`config.mk`:
```
export PLATFORM = ihp-sg13g2
export DESIGN_NAME = fetch_unit
export DESIGN_NICKNAME = d
export VERILOG_FILES = /design/src/rtl/fetch_unit.sv
export SDC_FILE = /design/constraint.sdc
export NUM_CORES = 1
export LEC_CHECK = 0
export ABC_CLOCK_PERIOD_IN_PS = 2800
export BUFFER_PORTS_ARGS = -buffer_cell sg13g2_buf_1
export CORE_MARGIN = 20
export CORE_UTILIZATION = 54
export CTS_BUF_LIST = sg13g2_buf_16
export CTS_CLUSTER_SIZE = 5
export DETAILED_ROUTE_END_ITERATION = 8
export PLACE_DENSITY = 0.94
export SLEW_MARGIN = 10
export SYNTH_ARGS = -nofsm -noshare
export SYNTH_HDL_FRONTEND = slang
export SYNTH_SLANG_ARGS = --single-unit
```
`constraint.sdc`:
```
create_clock -name clk -period 2.8 [get_ports clk]
set_input_delay 0.42 -clock clk [delete_from_list [all_inputs] [get_ports clk]]
set_output_delay 0.42 -clock clk [all_outputs]
set_load 0.02 [all_outputs]
```
`src/rtl/fetch_unit.sv`:
```
`default_nettype none
// +----------------------------------------------------------------------------+
// | fetch_unit: PC owner and req/ack instruction fetcher feeding decode.       |
// | Optional FETCH_MISALIGN_TRAP_EN: halt with fetch_fault on misaligned PC.   |
// | Revision: 1.0                                                              |
// +----------------------------------------------------------------------------+
module fetch_unit #(
    parameter int              XLEN     = 32,
    parameter logic [XLEN-1:0] RESET_PC = '0
) (
    input  logic            clk,
    input  logic            rst,
    output logic            imem_req,
    output logic [XLEN-1:0] imem_addr,
    input  logic            imem_ack,
    input  logic [31:0]     imem_rdata,
    output logic [31:0]     instr,
    output logic            instr_valid,
    input  logic            instr_ready,
    input  logic            Pcsrc,
    input  logic [XLEN-1:0] imm_ext,
    output logic [XLEN-1:0] pc,
    output logic [XLEN-1:0] pc_plus4,
    output logic [6:0]      opcode,
    output logic [2:0]      funct3,
    output logic            funct7,
    output logic            fetch_fault
);

    typedef enum logic [1:0] {
        S_FLUSH = 2'd0,
        S_FETCH = 2'd1,
        S_ISSUE = 2'd2,
        S_HALT  = 2'd3
    } state_t;

    localparam logic [31:0] C_NOP = 32'h0000_0013;

    state_t          state_q;
    logic [XLEN-1:0] pc_q;
    logic [31:0]     instr_q;
    logic            imem_req_q;
    logic            instr_valid_q;
    logic [XLEN-1:0] next_pc_raw;
    logic [XLEN-1:0] next_pc_d;

    assign pc_plus4    = pc_q + XLEN'(4);
    assign next_pc_raw = Pcsrc ? (pc_q + imm_ext) : pc_plus4;

`ifdef FETCH_MISALIGN_TRAP_EN
    logic fault_q;
    logic w_misalign;
    assign next_pc_d   = next_pc_raw;
    assign w_misalign  = |next_pc_raw[1:0];
    assign fetch_fault = fault_q;
`else
    assign next_pc_d   = next_pc_raw & ~XLEN'(3);
    assign fetch_fault = 1'b0;
`endif

    always_ff @(posedge clk) begin
        if (rst) begin
            state_q       <= S_FLUSH;
            pc_q          <= RESET_PC;
            instr_q       <= C_NOP;
            imem_req_q    <= 1'b0;
            instr_valid_q <= 1'b0;
`ifdef FETCH_MISALIGN_TRAP_EN
            fault_q       <= 1'b0;
`endif
        end else begin
            case (state_q)
                // Any ack arriving here belongs to a fetch abandoned by reset.
                S_FLUSH: begin
                    imem_req_q <= 1'b1;
                    state_q    <= S_FETCH;
                end
                S_FETCH: begin
                    if (imem_ack) begin
                        instr_q       <= imem_rdata;
                        instr_valid_q <= 1'b1;
                        imem_req_q    <= 1'b0;
                        state_q       <= S_ISSUE;
                    end
                end
                S_ISSUE: begin
                    if (instr_ready) begin
                        pc_q          <= next_pc_d;
                        instr_q       <= C_NOP;
                        instr_valid_q <= 1'b0;
`ifdef FETCH_MISALIGN_TRAP_EN
                        if (w_misalign) begin
                            fault_q <= 1'b1;
                            state_q <= S_HALT;
                        end else begin
                            imem_req_q <= 1'b1;
                            state_q    <= S_FETCH;
                        end
`else
                        imem_req_q <= 1'b1;
                        state_q    <= S_FETCH;
`endif
                    end
                end
                S_HALT: begin
                    imem_req_q    <= 1'b0;
                    instr_valid_q <= 1'b0;
                end
                default: begin
                    imem_req_q <= 1'b0;
                    state_q    <= S_FLUSH;
                end
            endcase
        end
    end

    assign imem_req    = imem_req_q;
    assign imem_addr   = pc_q;
    assign pc          = pc_q;
    assign instr       = instr_q;
    assign instr_valid = instr_valid_q;
    assign opcode      = instr_q[6:0];
    assign funct3      = instr_q[14:12];
    assign funct7      = instr_q[30];

endmodule
`default_nettype wire
```
After elaboration in Yosys (flattened, before gate mapping)
Cells that the tools add are included.
{"block": "op_classes", "add_sub_neg": 2, "eq_ne": 5, "n_mux": 13, "n_reduce_logical": 9}
{"operator": "$mux 32", "n": 3}
{"operator": "$pmux 32 s2", "n": 1}
{"operator": "$add 32x3->32 const B", "n": 1}
{"operator": "$add 32x32->32", "n": 1}
{"operator": "$reduce_and 3->1", "n": 3}
{"operator": "$pmux 2 s3", "n": 1}
{"operator": "$reduce_bool 3->1", "n": 2}
{"operator": "$eq 2x2->1 const B", "n": 2}
{"operator": "$mux 1", "n": 4}
{"operator": "$mux 2", "n": 2}
{"operator": "$ne 2x2->1 const B", "n": 2}
{"operator": "$pmux 1 s4", "n": 1}
{"operator": "$reduce_and 2->1", "n": 2}
{"operator": "$pmux 1 s3", "n": 1}
{"operator": "$eq 2x1->1 const B", "n": 1}
{"operator": "$logic_not 2->1", "n": 1}
{"operator": "$reduce_bool 2->1", "n": 1}
{"block": "word_totals", "reg_bits": 66, "inputBits": 69, "out_inout_bits": 142, "elab_cells": 34}

Logic depth before layout (Yosys ltp)
Gate-level depths: netlist of run 1.
{"block": "logic_depth", "word_depth": 3, "depth_mapped": 16, "mapped_depth_nobuf": 11}

Worst setup path before layout of run 1
Ideal clock, no wire load.
{"block": "synth_timing", "kind": "reg-to-output", "startpoint": "register pc_q[4] (netlist: imem_addr[4])", "endpoint": "output port pc_plus4[26]", "arrival_ps": 1871, "required_time_ps": 2380, "setup_slack_ps": 509, "path_stages_with_launch": 14, "path_buffers": 5, "path_cell_list": "dfrbpq_1 -> buf_16 -> and4_1 -> buf_8 -> nand4_1 -> buf_4 -> or2_1 -> buf_1 -> nor4_1 -> and2_1 -> and2_1 -> buf_1 -> and4_1 -> xnor2_1"}
{"block": "synth_via", "elab_chain_cells": 1}
{"element": "from (decl)", "line": "40", "text": "logic [XLEN-1:0] pc_q;"}
{"element": "from (signal assigned)", "line": "88", "text": "pc_q <= next_pc_d;"}
{"element": "$add 32x3->32", "line": "47", "text": "assign pc_plus4 = pc_q + XLEN'(4);"}
{"element": "to (decl)", "line": "23", "text": "output logic [XLEN-1:0] pc_plus4,"}
Every way passes these cells.

Final worst setup path of run 1
{"block": "layout_timing", "startpoint": "register pc_q[5] (netlist: imem_addr[5])", "endpoint": "output port pc_plus4[26]"}
Same word-level chain as after synthesis.

==> flow_summary.html, run 1 <==
<table>
<tr><th>Metric</th><th>Value</th></tr>
<tr><th colspan="2">Timing</th></tr>
<tr><td>Slew at the pin with the worst max-slew slack</td><td>0.392 ns</td></tr>
<tr><td>RSZ-0062 raised after global routing</td><td>false</td></tr>
<tr><td>Number of endpoints failing setup at the final stage</td><td>0</td></tr>
<tr><td>Final Slew Violations</td><td>0</td></tr>
<tr><td>Crit path setup slack, layout</td><td>slightly above 0.2 ns</td></tr>
<tr><td>Fraction of the cycle the final worst path needs</td><td>0.927</td></tr>
<tr><td>Count of endpoints failing hold in the final timing report</td><td>0</td></tr>
<tr><td>Peak clock frequency supported by timing</td><td>385 MHz</td></tr>
<tr><td>Setup total negative slack</td><td>0 ns</td></tr>
<tr><td>Worst clock skew</td><td>between 0.008 and 0.009 ns</td></tr>
<tr><td>Clock period minus final worst setup slack</td><td>2.60 ns</td></tr>
<tr><td>Worst slew margin relative to its limit</td><td>0.844</td></tr>
<tr><td>Pins over their fanout limit</td><td>1</td></tr>
<tr><th colspan="2">Finish</th></tr>
<tr><td>Combined flip-flop and latch cell area</td><td>0.00323 sq mm</td></tr>
<tr><td>Post-synthesis to final-layout area growth</td><td>21.8%</td></tr>
<tr><td>Number of fillers in the final layout</td><td>958</td></tr>
<tr><td>Final layout net count</td><td>1,087</td></tr>
<tr><td>Area occupied by multi-input gates</td><td>roughly 0.0056 sq mm</td></tr>
<tr><td>Ant. Diodes</td><td>0</td></tr>
<tr><td>Fraction of layout instances using a drive strength above 1</td><td>0.0223</td></tr>
<tr><td>Final Instance Area</td><td>0.0123 sq mm</td></tr>
<tr><th colspan="2">CTS</th></tr>
<tr><td>Number of CTS-inserted buffers</td><td>17</td></tr>
<tr><td>Total number of clock tree sinks</td><td>66</td></tr>
<tr><td>CTS tree</td><td>done</td></tr>
<tr><td>Number of hold buffers added after cts</td><td>0</td></tr>
<tr><td>Clock network latency to the later pin of the worst-skew pair</td><td>0.21 ns</td></tr>
<tr><td>Clock Path Buffers</td><td>2</td></tr>
<tr><td>Clock Tree Root</td><td>sg13g2_buf_16</td></tr>
<tr><td>Register clock-pin slew on the reported worst setup and hold paths</td><td>roughly 0.020 ns</td></tr>
<tr><td>H-tree levels</td><td>4</td></tr>
<tr><th colspan="2">Synth</th></tr>
<tr><td>Mux cell area share after synthesis</td><td>0.0161</td></tr>
<tr><td>Post-synthesis instance area</td><td>0.0101 sq mm</td></tr>
<tr><td>Cell types with the largest area share after synthesis</td><td>sg13g2_dfrbpq_1, sg13g2_xnor2_1, sg13g2_nor2_1</td></tr>
<tr><td>Post-synthesis sequential element count</td><td>66</td></tr>
<tr><td>Compound-Gate Fraction of Synth Area</td><td>0.157</td></tr>
<tr><td>Library cells used by synthesis</td><td>35</td></tr>
<tr><td>Basic-gate share of the synthesized area counting and, or, nand and nor cells</td><td>0.276</td></tr>
<tr><td>Count of mapped cells out of synthesis</td><td>between 700 and 800</td></tr>
<tr><td>Share of the synthesized area in the top cell type</td><td>0.319</td></tr>
<tr><td>Main combinational cell family by area after synthesis</td><td>simple AND/OR/NAND/NOR gates</td></tr>
<tr><td>Post-synthesis xor/xnor area fraction</td><td>0.106</td></tr>
<tr><td>Cell taking the most area after synthesis</td><td>sg13g2_dfrbpq_1</td></tr>
<tr><td>Avg Synthesized Cell Area</td><td>~13 sq um</td></tr>
<tr><td>Sequential share of the synthesized area</td><td>0.319</td></tr>
<tr><td>Synthesis warning total</td><td>1</td></tr>
<tr><th colspan="2">Worst setup path</th></tr>
<tr><td>Startpoint type of the worst setup path</td><td>flip-flop</td></tr>
<tr><td>Startpoint-to-endpoint class of the critical path</td><td>reg -&gt; out</td></tr>
<tr><td>Critical Path RT</td><td>2.38 ns</td></tr>
<tr><td>Crit. End Element</td><td>output pin</td></tr>
<tr><td>Critical path fanouts, max</td><td>6</td></tr>
<tr><td>Launch point of the critical path</td><td>imem_addr[5]</td></tr>
<tr><td>Reg2reg start</td><td>imem_addr[5]</td></tr>
<tr><td>Crit path DAT</td><td>roughly 2.2 ns</td></tr>
<tr><th colspan="2">Place</th></tr>
<tr><td>Placed wire-length estimate after detailed placement</td><td>20,200 um</td></tr>
<tr><td>Input/output buffers</td><td>approximately 200</td></tr>
<tr><td>Placement Setup Slack</td><td>0.257 ns</td></tr>
<tr><td>Routability cong.</td><td>0.568</td></tr>
<tr><td>Instance area after placement</td><td>0.0115 sq mm</td></tr>
<tr><th colspan="2">GRT</th></tr>
<tr><td>Largest net degree at the start of global routing</td><td>17</td></tr>
<tr><td>Antenna violations before repair</td><td>0</td></tr>
<tr><td>Global-route wire length before repair</td><td>39,000 um</td></tr>
<tr><td>Overflow left after global routing</td><td>0</td></tr>
<tr><td>Via count of the first global-routing pass</td><td>5,808</td></tr>
<tr><td>GRT Overall Usage</td><td>0.108</td></tr>
<tr><th colspan="2">Routing</th></tr>
<tr><td>First-iteration detailed-routing DRC count</td><td>385</td></tr>
<tr><td>Overall via count from detail_route</td><td>approximately 6,000</td></tr>
<tr><td>DRC viols</td><td>0</td></tr>
<tr><td>Number of nets with antenna violations after routing</td><td>0</td></tr>
<tr><td>Number of iterations in the first detailed-routing pass</td><td>5</td></tr>
<tr><td>Routed Wire Length</td><td>25,300 um</td></tr>
<tr><td>Via/cell ratio</td><td>5.85</td></tr>
<tr><td>Avg WL per Cell</td><td>24.5 um</td></tr>
<tr><th colspan="2">Status</th></tr>
<tr><td>Violated checks</td><td>fanout limit</td></tr>
<tr><td>Result of the run</td><td>finished, violations left</td></tr>
<tr><th colspan="2">Min path</th></tr>
<tr><td>Hold Crit Class</td><td>reg -&gt; reg</td></tr>
<tr><td>Worst min-delay path startpoint</td><td>instr[20]</td></tr>
<tr><th colspan="2">Die</th></tr>
<tr><td>Tapcells inserted</td><td>0</td></tr>
<tr><td>Initial Util</td><td>0.560</td></tr>
<tr><td>Core region area</td><td>0.0181 sq mm</td></tr>
<tr><td>Ports</td><td>211</td></tr>
<tr><td>Cell row count</td><td>35</td></tr>
<tr><td>Vert. Die Dim</td><td>177 um</td></tr>
<tr><td>Die outline area</td><td>between 0.03 and 0.04 sq mm</td></tr>
<tr><td>Die width</td><td>177 um</td></tr>
<tr><th colspan="2">Power</th></tr>
<tr><td>Static Leakage</td><td>418 nW</td></tr>
<tr><td>Peak supply drop</td><td>3650 uV</td></tr>
<tr><td>Power density over the cells</td><td>232 mW/mm^2</td></tr>
<tr><th colspan="2">Flow run</th></tr>
<tr><td>Max-cap check violation count</td><td>0</td></tr>
</table>
## flip-flops by register name (all words and copies together), names as in the netlist
| register | cells |
|---|---|
| instr | 32 |
| instr_valid | 1 |
| imem_addr | 30 |
| state_q | 2 |
| imem_req | 1 |
## per-stage QoR
step / hold slack [ns] / util / std cells / power (mW)
after CTS: 0.301 / 0.681 / 1026 / 2.88
final: 0.301 / 0.682 / 1030 / 2.87
after detailed placement: 0.295 / 0.634 / 995 / 1.60
after floorplan: 0.332 / - / 855 / 1.52
after global routing: 0.320 / 0.682 / 1030 / 2.96
after global placement: 0.290 / 0.634 / 995 / 1.59
## area by class of cell
type,count,area share
clock buffers,17,0.0625
clock inverters,14,0.00617
inverters,31,0.0137
multi-input cells,563,0.456
flip-flops and latches,66,0.262
tie cells,73,0.0429
repair buffers,266,0.157
## per-layer routing
metal / up-vias / global-route usage / routed length [um] / part of all wire
Metal1: 3066 / - / - / -
Metal2: 2721 / 0.272 / 12700 / 0.50
Metal3: 232 / 0.167 / 11300 / 0.45
Metal4: 6 / 0.00539 / 1190 / 0.047
Metal5: - / 0 / 37 / 0.0015
## Yosys cell counts
| library cell | instances |
|---|---|
| sg13g2_nor2_1 | 123 |
| sg13g2_nand2b_1 | 16 |
| sg13g2_nand4_1 | 15 |
| sg13g2_or4_1 | 1 |
| sg13g2_xnor2_1 | 64 |
| sg13g2_or3_1 | 3 |
| sg13g2_buf_4 | 4 |
| sg13g2_mux2_1 | 9 |
| sg13g2_buf_16 | 2 |
| sg13g2_dfrbpq_1 | 66 |
| sg13g2_a21oi_1 | 48 |
| sg13g2_a221oi_1 | 11 |
| sg13g2_nor4_2 | 3 |
| sg13g2_tielo | 1 |
| sg13g2_and3_1 | 4 |
| sg13g2_and2_1 | 11 |
| sg13g2_nand2_1 | 50 |
| sg13g2_nor3_2 | 1 |
| sg13g2_o21ai_1 | 48 |
| sg13g2_nand3_1 | 28 |
| sg13g2_or2_1 | 10 |
| sg13g2_tiehi | 1 |
| sg13g2_and4_1 | 7 |
| sg13g2_nand2_2 | 1 |
| sg13g2_buf_2 | 18 |
| sg13g2_nor4_1 | 14 |
| sg13g2_nor3_1 | 19 |
| sg13g2_xor2_1 | 10 |
| sg13g2_a21o_1 | 6 |
| sg13g2_buf_8 | 4 |
| sg13g2_a22oi_1 | 45 |
| sg13g2_nor2b_1 | 9 |
| sg13g2_nand3b_1 | 7 |
| sg13g2_buf_1 | 94 |
| sg13g2_inv_1 | 31 |
## worst max-delay path, stage by stage (launching register included)
cell,delay [ns]
sg13g2_dfrbpq_1,0.24
sg13g2_and4_1,0.28
sg13g2_nand4_1,0.21
sg13g2_or2_1,0.21
sg13g2_nor4_1,0.22
sg13g2_and2_1,0.17
sg13g2_and2_1,0.18
sg13g2_and4_1,0.21
sg13g2_xnor2_1,0.10
sg13g2_buf_1,0.14
## final timing paths
path | to | slack, ns | cells past startpoint
setup reg to reg | imem_addr[31] | 0.40 | 12
hold / removal | instr[20] | 0.30 | 2
hold reg to reg | instr[20] | 0.30 | 2
setup / recovery | pc_plus4[26] | 0.20 | 9
## power breakdown
group	switching, mW	internal, mW
Clock	0.382	0.890
Sequential	0.0158	1.31
Combinational	0.182	0.0867
## timing repair
action                                  4_1_cts  5_1_grt
gates resized for setup                       0        0
endpoints found under the setup margin        0        6
setup buffers                                 0        4
## kinds of logic (layout without fill, tap and decap cells)
| group | count (synthesis) | in the layout |
|---|---|---|
| flip-flops | 66 | 66 |
| AO/OA/AOI/OAI | 158 | 158 |
| AND/OR/NAND/NOR | 322 | 322 |
| XOR/XNOR | 74 | 74 |
| other | 2 | 73 |
| multiplexers | 9 | 9 |
| buffers and inverters | 153 | 328 |
## cell usage in the layout, fill, tap and decap left out, drive strengths merged
cell and instances:
nand4 15, xor2 10, inv 45, a221oi 11, a22oi 45, nand3b 7, nand2 51, a21oi 48
and2 11, nand2b 16, tiehi 66, nor2b 9, nor4 17, nor2 123, nor3 20, mux2 9
and3 4, or3 3, tielo 7, nand3 28, or2 10, a21o 6, xnor2 64, or4 1
and4 7, dfrbpq 66, buf 283, o21ai 48
Power figures use the tool's default switching activity.
==> run 2, diff against run 1 <==
CELL_PAD_IN_SITES_DETAIL_PLACEMENT = 1   (was not set)
CELL_PAD_IN_SITES_GLOBAL_PLACEMENT = 2   (was not set)
CORE_UTILIZATION = 31   (was 54)
PLACE_DENSITY = 0.92   (was 0.94)
==> flow_summary.html, run 2 (synthesized netlist as in run 1, its figures left out) <==
<table>
<tr><th>Metric</th><th>Value</th></tr>
<tr><th colspan="2">Power</th></tr>
<tr><td>Power density over the cells</td><td>232 mW/mm^2 (about the same)</td></tr>
<tr><td>Static Leakage</td><td>1170 nW (was 418 nW)</td></tr>
<tr><td>Peak supply drop</td><td>3120 uV (was 3650 uV)</td></tr>
<tr><th colspan="2">Die</th></tr>
<tr><td>Initial Util</td><td>0.316 (was 0.560)</td></tr>
<tr><td>Tapcells inserted</td><td>0 (unchanged)</td></tr>
<tr><td>Die width</td><td>221 um (was 177 um)</td></tr>
<tr><td>Cell row count</td><td>47 (was 35)</td></tr>
<tr><td>Vert. Die Dim</td><td>221 um (was 177 um)</td></tr>
<tr><td>Core region area</td><td>0.0321 sq mm (was 0.0181 sq mm)</td></tr>
<tr><td>Ports</td><td>211 (unchanged)</td></tr>
<tr><td>Die outline area</td><td>0.0488 sq mm (was 0.0313 sq mm)</td></tr>
<tr><th colspan="2">Timing</th></tr>
<tr><td>Worst slew margin relative to its limit</td><td>0.808 (was 0.844)</td></tr>
<tr><td>Clock period minus final worst setup slack</td><td>2.57 ns (was 2.60 ns)</td></tr>
<tr><td>Count of endpoints failing hold in the final timing report</td><td>0 (unchanged)</td></tr>
<tr><td>Peak clock frequency supported by timing</td><td>390 MHz (was 385 MHz)</td></tr>
<tr><td>Minimum hold slack</td><td>0.303 ns (was 0.301 ns)</td></tr>
<tr><td>Slew at the pin with the worst max-slew slack</td><td>0.480 ns (was 0.392 ns)</td></tr>
<tr><td>Fraction of the cycle the final worst path needs</td><td>0.917 (was 0.927)</td></tr>
<tr><td>RSZ-0062 raised after global routing</td><td>false (unchanged)</td></tr>
<tr><td>Setup total negative slack</td><td>0 ns (unchanged)</td></tr>
<tr><td>Pins over their fanout limit</td><td>1 (unchanged)</td></tr>
<tr><td>Worst clock skew</td><td>0.00723 ns (was 0.00818 ns)</td></tr>
<tr><td>Final Slew Violations</td><td>0 (unchanged)</td></tr>
<tr><td>Number of endpoints failing setup at the final stage</td><td>0 (unchanged)</td></tr>
<tr><th colspan="2">Worst setup path</th></tr>
<tr><td>Highest cell delay on the worst timing path</td><td>0.26 ns (was 0.28 ns)</td></tr>
<tr><td>Crit. End Element</td><td>output pin (unchanged)</td></tr>
<tr><td>Top cell family by delay on the critical path</td><td>simple AND/OR/NAND/NOR gates (unchanged)</td></tr>
<tr><td>Cell-by-cell trace of the critical path</td><td>and4_1 &gt; nand4_1 &gt; buf_4 &gt; or2_1 &gt; nor4_1 &gt; and2_1 &gt; and2_1 &gt; and4_1 &gt; xnor2_1 &gt; buf_1 (was and4_1 &gt; nand4_1 &gt; or2_1 &gt; nor4_1 &gt; and2_1 &gt; and2_1 &gt; and4_1 &gt; xnor2_1 &gt; buf_1)</td></tr>
<tr><td>Slowest-stage cell, CP</td><td>sg13g2_and4_1 (unchanged)</td></tr>
<tr><td>Critical path fanouts, max</td><td>8 (was 6)</td></tr>
<tr><td>Crit path DAT</td><td>2.15 ns (was 2.18 ns)</td></tr>
<tr><td>Critical Path RT</td><td>2.38 ns (about the same)</td></tr>
<tr><td>Startpoint type of the worst setup path</td><td>flip-flop (unchanged)</td></tr>
<tr><td>Startpoint-to-endpoint class of the critical path</td><td>reg -&gt; out (unchanged)</td></tr>
<tr><td>Sum of buffers and inverters on the critical path</td><td>2 (was 1)</td></tr>
<tr><th colspan="2">GRT</th></tr>
<tr><td>Antenna violations before repair</td><td>0 (unchanged)</td></tr>
<tr><td>Largest net degree at the start of global routing</td><td>17 (unchanged)</td></tr>
<tr><td>Grt peak-use layer</td><td>Metal2 (unchanged)</td></tr>
<tr><td>GRT Overall Usage</td><td>0.0767 (was 0.108)</td></tr>
<tr><td>Global-route Metal4 utilization</td><td>0.000365 (was 0.00539)</td></tr>
<tr><td>GRT Metal3 Usage</td><td>0.119 (was 0.167)</td></tr>
<tr><td>Global-route wire length before repair</td><td>42,700 um (was 39,000 um)</td></tr>
<tr><td>Overflow left after global routing</td><td>0 (unchanged)</td></tr>
<tr><td>Via count of the first global-routing pass</td><td>6,116 (was 5,808)</td></tr>
<tr><td>Metal2 Track Usage GR</td><td>0.195 (was 0.272)</td></tr>
<tr><th colspan="2">Routing</th></tr>
<tr><td>Routed Wire Length</td><td>28,300 um (was 25,300 um)</td></tr>
<tr><td>Via/cell ratio</td><td>5.52 (was 5.85)</td></tr>
<tr><td>Wire length the detailed router placed on Metal2</td><td>15,900 um (was 12,700 um)</td></tr>
<tr><td>Avg WL per Cell</td><td>27.3 um (was 24.5 um)</td></tr>
<tr><td>First-iteration detailed-routing DRC count</td><td>209 (was 385)</td></tr>
<tr><td>Number of nets with antenna violations after routing</td><td>0 (unchanged)</td></tr>
<tr><td>Overall via count from detail_route</td><td>5,708 (was 6,025)</td></tr>
<tr><td>DR WL Metal3</td><td>12,200 um (was 11,300 um)</td></tr>
<tr><td>DRC viols</td><td>0 (unchanged)</td></tr>
<tr><td>Routed Metal4 length</td><td>227 um (was 1190 um)</td></tr>
<tr><td>Number of iterations in the first detailed-routing pass</td><td>4 (was 5)</td></tr>
<tr><th colspan="2">Finish</th></tr>
<tr><td>Most frequent standard cell in the layout excluding fill and tap cells</td><td>sg13g2_buf_1 (unchanged)</td></tr>
<tr><td>Ant. Diodes</td><td>0 (unchanged)</td></tr>
<tr><td>Max FFs per register</td><td>32 (unchanged)</td></tr>
<tr><td>Most frequent cells in the layout</td><td>sg13g2_buf_1, sg13g2_nor2_1, sg13g2_dfrbpq_1, sg13g2_tiehi, sg13g2_xnor2_1 (unchanged)</td></tr>
<tr><td>Final layout net count</td><td>1,091 (was 1,087)</td></tr>
<tr><td>Final Instance Area</td><td>0.0124 sq mm (was 0.0123 sq mm)</td></tr>
<tr><td>Fraction of layout instances using a drive strength above 1</td><td>0.0242 (was 0.0223)</td></tr>
<tr><td>Post-synthesis to final-layout area growth</td><td>22.2% (was 21.8%)</td></tr>
<tr><th colspan="2">Status</th></tr>
<tr><td>Result of the run</td><td>finished, violations left (unchanged)</td></tr>
<tr><td>Violated checks</td><td>fanout limit (unchanged)</td></tr>
<tr><th colspan="2">CTS</th></tr>
<tr><td>Register clock-pin slew on the reported worst setup and hold paths</td><td>0.02 ns (about the same)</td></tr>
<tr><td>Total number of clock tree sinks</td><td>66 (unchanged)</td></tr>
<tr><td>CTS tree</td><td>done (unchanged)</td></tr>
<tr><td>Number of CTS-inserted buffers</td><td>17 (unchanged)</td></tr>
<tr><td>H-tree levels</td><td>4 (unchanged)</td></tr>
<tr><td>CTS-repair resized insts</td><td>0 (unchanged)</td></tr>
<tr><td>Clock Tree Root</td><td>sg13g2_buf_16 (unchanged)</td></tr>
<tr><td>Clock network latency to the later pin of the worst-skew pair</td><td>0.22 ns (was 0.21 ns)</td></tr>
<tr><td>Clock Path Buffers</td><td>2 (unchanged)</td></tr>
<tr><th colspan="2">Place</th></tr>
<tr><td>Placed wire-length estimate after detailed placement</td><td>23,300 um (was 20,200 um)</td></tr>
<tr><td>Input/output buffers</td><td>201 (unchanged)</td></tr>
<tr><td>Instance area after placement</td><td>0.0115 sq mm (about the same)</td></tr>
<tr><td>Routability cong.</td><td>0.521 (was 0.568)</td></tr>
<tr><th colspan="2">Min path</th></tr>
<tr><td>Hold Crit Class</td><td>reg -&gt; reg (unchanged)</td></tr>
<tr><th colspan="2">Flow run</th></tr>
<tr><td>Max-cap check violation count</td><td>0 (unchanged)</td></tr>
</table>
-- run 2: cell types whose count changed in the layout (fill, tap and decap cells not counted), sizes merged --
cell and change:
buf +4
-- run 2: cell type report --
type                       instances  area [sq um]
clock buffer                      17           771
clock inverter                    14          76.2
fill                            2466         19700
inverter                          31           169
multi-input combinational        563          5640
sequential                        66          3230
tie                               73           530
timing repair buffer             270          1980
-- run 2: report_power, final --
part / internal [mW] / switching [mW]
registers: 1.31 / 0.0151
logic: 0.0878 / 0.185
clock network: 0.890 / 0.386
total: 2.29 / 0.585
-- run 2: repair_timing --
item / 4_1_cts / 5_1_grt
setup endpoints to repair: 0 / 10
hold buffers: 0 / 0
setup buffers: 0 / 2
-- run 2: final timing paths --
check | from | endpoint | slack [ns] | cells after the start
hold reg to reg | instr[21] | instr[21] | 0.30 | 2
setup / recovery | imem_addr[2] | pc_plus4[26] | 0.23 | 10
setup reg to reg | imem_addr[3] | imem_addr[18] | 0.40 | 12
hold / removal | instr[21] | instr[21] | 0.30 | 2
-- run 2: per-layer routing --
metal	part of all wire	up-vias
Metal1	-	3078
Metal2	0.56	2571
Metal3	0.43	57
Metal4	0.0080	2
Metal5	0.00092	-
-- run 2: worst min-delay path: stages (launching register included) --
cell and delay, ns:
sg13g2_dfrbpq_1 0.17, sg13g2_a22oi_1 0.06, sg13g2_nor2_1 0.04
-- run 2: through the flow --
step / total power, mW / setup WS (ns) / utilization / std cells
final: 2.88 / 0.233 / 0.386 / 1034
after global placement: 1.60 / 0.244 / 0.359 / 1001
after global routing: 2.98 / 0.0255 / 0.386 / 1034
after detailed placement: 1.61 / 0.197 / 0.359 / 1001
after floorplan: 1.52 / 0.509 / - / 855
after CTS: 2.91 / 0.0167 / 0.386 / 1032
==> run 3, diff against run 2 <==
CORE_ASPECT_RATIO = 1.1   (was not set)
==> flow_summary.html, run 3 (synthesized netlist as in run 1, its figures left out) <==
<table>
<tr><th>Metric</th><th>Value</th></tr>
<tr><th colspan="2">Die</th></tr>
<tr><td>Ports</td><td>211 (unchanged)</td></tr>
<tr><td>Die outline area</td><td>0.0488 sq mm (about the same)</td></tr>
<tr><td>Core region area</td><td>0.0318 sq mm (was 0.0321 sq mm)</td></tr>
<tr><td>Cell row count</td><td>49 (was 47)</td></tr>
<tr><td>Die width</td><td>212 um (was 221 um)</td></tr>
<tr><td>Tapcells inserted</td><td>0 (unchanged)</td></tr>
<tr><td>Vert. Die Dim</td><td>230 um (was 221 um)</td></tr>
<tr><td>Initial Util</td><td>0.319 (was 0.316)</td></tr>
<tr><th colspan="2">CTS</th></tr>
<tr><td>H-tree levels</td><td>4 (unchanged)</td></tr>
<tr><td>Total number of clock tree sinks</td><td>66 (unchanged)</td></tr>
<tr><td>Register clock-pin slew on the reported worst setup and hold paths</td><td>0.02 ns (about the same)</td></tr>
<tr><td>Number of CTS-inserted buffers</td><td>17 (unchanged)</td></tr>
<tr><td>Clock network latency to the later pin of the worst-skew pair</td><td>0.22 ns (about the same)</td></tr>
<tr><td>CTS tree</td><td>done (unchanged)</td></tr>
<tr><td>Clock Path Buffers</td><td>2 (unchanged)</td></tr>
<tr><td>Clock Tree Root</td><td>sg13g2_buf_16 (unchanged)</td></tr>
<tr><td>Number of hold buffers added after cts</td><td>0 (unchanged)</td></tr>
<tr><th colspan="2">Finish</th></tr>
<tr><td>Final core utilization</td><td>0.389 (was 0.386)</td></tr>
<tr><td>Final layout net count</td><td>1,091 (unchanged)</td></tr>
<tr><td>Most frequent standard cell in the layout excluding fill and tap cells</td><td>sg13g2_buf_1 (unchanged)</td></tr>
<tr><td>Ant. Diodes</td><td>0 (unchanged)</td></tr>
<tr><td>Area occupied by multi-input gates</td><td>0.00564 sq mm (about the same)</td></tr>
<tr><td>Final Non-Filler Cells</td><td>1,034 (unchanged)</td></tr>
<tr><td>Fraction of layout instances using a drive strength above 1</td><td>0.0251 (was 0.0242)</td></tr>
<tr><td>Combined flip-flop and latch cell area</td><td>0.00323 sq mm (unchanged)</td></tr>
<tr><td>Max FFs per register</td><td>32 (unchanged)</td></tr>
<tr><td>Number of fillers in the final layout</td><td>2,445 (was 2,466)</td></tr>
<tr><td>Post-synthesis to final-layout area growth</td><td>22.2% (about the same)</td></tr>
<tr><td>Most frequent cells in the layout</td><td>sg13g2_buf_1, sg13g2_nor2_1, sg13g2_dfrbpq_1, sg13g2_tiehi, sg13g2_xnor2_1 (unchanged)</td></tr>
<tr><th colspan="2">Power</th></tr>
<tr><td>Static Leakage</td><td>1160 nW (was 1170 nW)</td></tr>
<tr><td>Cell internal pwr</td><td>2.29 mW (about the same)</td></tr>
<tr><td>Switching Share</td><td>0.203 (was 0.204)</td></tr>
<tr><td>Fraction of power consumed by the clock network</td><td>0.443 (was 0.444)</td></tr>
<tr><td>Net Switching</td><td>583 uW (was 585 uW)</td></tr>
<tr><td>Sequential fraction of design power</td><td>0.462 (about the same)</td></tr>
<tr><td>Power density over the cells</td><td>232 mW/mm^2 (about the same)</td></tr>
<tr><td>Combinational fraction of design power</td><td>0.095 (about the same)</td></tr>
<tr><td>Peak supply drop</td><td>3650 uV (was 3120 uV)</td></tr>
<tr><th colspan="2">Routing</th></tr>
<tr><td>Routed Wire Length</td><td>29,100 um (was 28,300 um)</td></tr>
<tr><td>DRC viols</td><td>0 (unchanged)</td></tr>
<tr><td>Number of nets with antenna violations after routing</td><td>0 (unchanged)</td></tr>
<tr><td>First-iteration detailed-routing DRC count</td><td>215 (was 209)</td></tr>
<tr><td>Overall via count from detail_route</td><td>5,833 (was 5,708)</td></tr>
<tr><td>Via/cell ratio</td><td>5.64 (was 5.52)</td></tr>
<tr><td>Avg WL per Cell</td><td>28.1 um (was 27.3 um)</td></tr>
<tr><td>Number of iterations in the first detailed-routing pass</td><td>4 (unchanged)</td></tr>
<tr><th colspan="2">Timing</th></tr>
<tr><td>Final Slew Violations</td><td>0 (unchanged)</td></tr>
<tr><td>Minimum hold slack</td><td>0.301 ns (was 0.303 ns)</td></tr>
<tr><td>Crit path setup slack, layout</td><td>0.218 ns (was 0.233 ns)</td></tr>
<tr><td>Peak clock frequency supported by timing</td><td>387 MHz (was 390 MHz)</td></tr>
<tr><td>Number of endpoints failing setup at the final stage</td><td>0 (unchanged)</td></tr>
<tr><td>RSZ-0062 raised after global routing</td><td>false (unchanged)</td></tr>
<tr><td>Fraction of the cycle the final worst path needs</td><td>0.922 (was 0.917)</td></tr>
<tr><td>Pins over their fanout limit</td><td>1 (unchanged)</td></tr>
<tr><td>Clock period minus final worst setup slack</td><td>2.58 ns (was 2.57 ns)</td></tr>
<tr><td>Worst slew margin relative to its limit</td><td>0.831 (was 0.808)</td></tr>
<tr><td>Setup total negative slack</td><td>0 ns (unchanged)</td></tr>
<tr><td>Count of endpoints failing hold in the final timing report</td><td>0 (unchanged)</td></tr>
<tr><td>Worst clock skew</td><td>0.00915 ns (was 0.00723 ns)</td></tr>
<tr><td>Slew at the pin with the worst max-slew slack</td><td>0.423 ns (was 0.480 ns)</td></tr>
<tr><th colspan="2">Worst setup path</th></tr>
<tr><td>Reg2reg start</td><td>imem_addr[11] (was imem_addr[3])</td></tr>
<tr><td>End of the worst register-to-register path</td><td>imem_addr[24] (was imem_addr[18])</td></tr>
<tr><td>Launch point of the critical path</td><td>imem_addr[3] (was imem_addr[2])</td></tr>
<tr><td>Highest cell delay on the worst timing path</td><td>0.25 ns (was 0.26 ns)</td></tr>
<tr><td>Most used cell, CP</td><td>sg13g2_and2_1</td></tr>
<tr><td>Crit. End Element</td><td>output pin (unchanged)</td></tr>
<tr><td>Endpoint of the worst setup timing path</td><td>pc_plus4[26] (unchanged)</td></tr>
<tr><td>Critical Path RT</td><td>2.38 ns (about the same)</td></tr>
<tr><td>Top cell family by delay on the critical path</td><td>simple AND/OR/NAND/NOR gates (unchanged)</td></tr>
<tr><td>Critical path fanouts, max</td><td>6 (was 8)</td></tr>
<tr><td>Cell-by-cell trace of the critical path</td><td>and4_2 &gt; nand4_1 &gt; buf_4 &gt; or2_1 &gt; nor4_1 &gt; and2_1 &gt; and2_1 &gt; and4_1 &gt; xnor2_1 &gt; buf_1 (was and4_1 &gt; nand4_1 &gt; buf_4 &gt; or2_1 &gt; nor4_1 &gt; and2_1 &gt; and2_1 &gt; and4_1 &gt; xnor2_1 &gt; buf_1)</td></tr>
<tr><td>Register-to-register setup slack</td><td>0.45 ns (was 0.40 ns)</td></tr>
<tr><td>Slowest-stage cell, CP</td><td>sg13g2_and4_2 (was sg13g2_and4_1)</td></tr>
<tr><td>Sum of buffers and inverters on the critical path</td><td>2 (unchanged)</td></tr>
<tr><td>Startpoint-to-endpoint class of the critical path</td><td>reg -&gt; out (unchanged)</td></tr>
<tr><td>Number of cells on the critical path</td><td>10 (unchanged)</td></tr>
<tr><td>Crit path DAT</td><td>2.16 ns (was 2.15 ns)</td></tr>
<tr><td>Startpoint type of the worst setup path</td><td>flip-flop (unchanged)</td></tr>
<tr><td>R2r worst-path depth</td><td>12 (unchanged)</td></tr>
<tr><th colspan="2">Status</th></tr>
<tr><td>Result of the run</td><td>finished, violations left (unchanged)</td></tr>
<tr><td>Violated checks</td><td>fanout limit (unchanged)</td></tr>
<tr><th colspan="2">GRT</th></tr>
<tr><td>GRT Overall Usage</td><td>0.0806 (was 0.0767)</td></tr>
<tr><td>Largest net degree at the start of global routing</td><td>17 (unchanged)</td></tr>
<tr><td>Via count of the first global-routing pass</td><td>6,226 (was 6,116)</td></tr>
<tr><td>Antenna violations before repair</td><td>0 (unchanged)</td></tr>
<tr><td>Overflow left after global routing</td><td>0 (unchanged)</td></tr>
<tr><td>Global-route wire length before repair</td><td>44,500 um (was 42,700 um)</td></tr>
<tr><th colspan="2">Flow run</th></tr>
<tr><td>Max-cap check violation count</td><td>0 (unchanged)</td></tr>
<tr><th colspan="2">Place</th></tr>
<tr><td>Placed insts</td><td>1,001 (unchanged)</td></tr>
<tr><td>Routability cong.</td><td>0.549 (was 0.521)</td></tr>
<tr><td>Input/output buffers</td><td>201 (unchanged)</td></tr>
<tr><td>Placed wire-length estimate after detailed placement</td><td>24,100 um (was 23,300 um)</td></tr>
<tr><td>Placement Setup Slack</td><td>0.247 ns (was 0.197 ns)</td></tr>
<tr><th colspan="2">Min path</th></tr>
<tr><td>Hold Crit Class</td><td>reg -&gt; reg (unchanged)</td></tr>
</table>
## run 3: cell count changes in the layout (fill, tap and decap cells not counted)
cell	delta
sg13g2_and4_1	-1
sg13g2_and4_2	+1
## run 3: timing repair
item	in CTS	in global routing
resized for setup	0	1
setup buffers	0	2
endpoints found under the hold margin	0	0
endpoints found under the setup margin	1	9
pin swaps	1	2
## run 3: how the worst min path moves through the flow
stage          depth (start not counted)           to        start  slack, ns
6_report                               2     instr[8]     instr[8]       0.30
5_1_grt                                2    instr[31]    instr[31]       0.31
4_1_cts                                2     instr[8]     instr[8]       0.30
3_5_place_dp                           2    instr[25]    instr[25]       0.30
3_3_place_gp                           2  instr_valid  instr_valid       0.29
2_1_floorplan                          2   state_q[1]   state_q[0]       0.33
## run 3: area by class of cell
class | instances | area share
Clock buffer | 17 | 0.0622
Clock inverter | 14 | 0.00615
Inverter | 31 | 0.0136
Tie cell | 73 | 0.0428
Sequential cell | 66 | 0.261
Multi-Input combinational cell | 563 | 0.455
Timing Repair Buffer | 270 | 0.159
## run 3: power groups by stage
stage          logic (mW)  registers, mW  clock network (mW)
2_1_floorplan       0.169           1.35                   0
3_3_place_gp        0.266           1.34                   0
3_5_place_dp        0.272           1.34                   0
4_1_cts             0.275           1.33                1.30
5_1_grt             0.307           1.33                1.34
6_report            0.273           1.33                1.27
## run 3: worst register-to-register path, stage by stage, from the launching register on
cell and delay, ns:
sg13g2_dfrbpq_1 0.25, sg13g2_buf_1 0.18, sg13g2_nor2_1 0.08, sg13g2_nor3_1 0.26, sg13g2_nand4_1 0.22, sg13g2_nor4_1 0.16, sg13g2_nor4_1 0.15, sg13g2_a221oi_1 0.23
sg13g2_nand2_1 0.16, sg13g2_a221oi_1 0.23, sg13g2_o21ai_1 0.11, sg13g2_a21o_1 0.13, sg13g2_a21oi_1 0.06
## run 3: routing by layer
metal	vias to the layer above	routed length (um)	track usage
Metal5	-	0	0
Metal4	0	462	0
Metal3	80	12200	0.119
Metal2	2673	16500	0.215
Metal1	3080	-	-
## run 3: through the flow
stage | power, mW | cell area (sq um)
2_1_floorplan | 1.52 | 10700
3_3_place_gp | 1.60 | 11500
3_5_place_dp | 1.61 | 11500
4_1_cts | 2.90 | 12400
5_1_grt | 2.98 | 12400
6_report | 2.87 | 12400
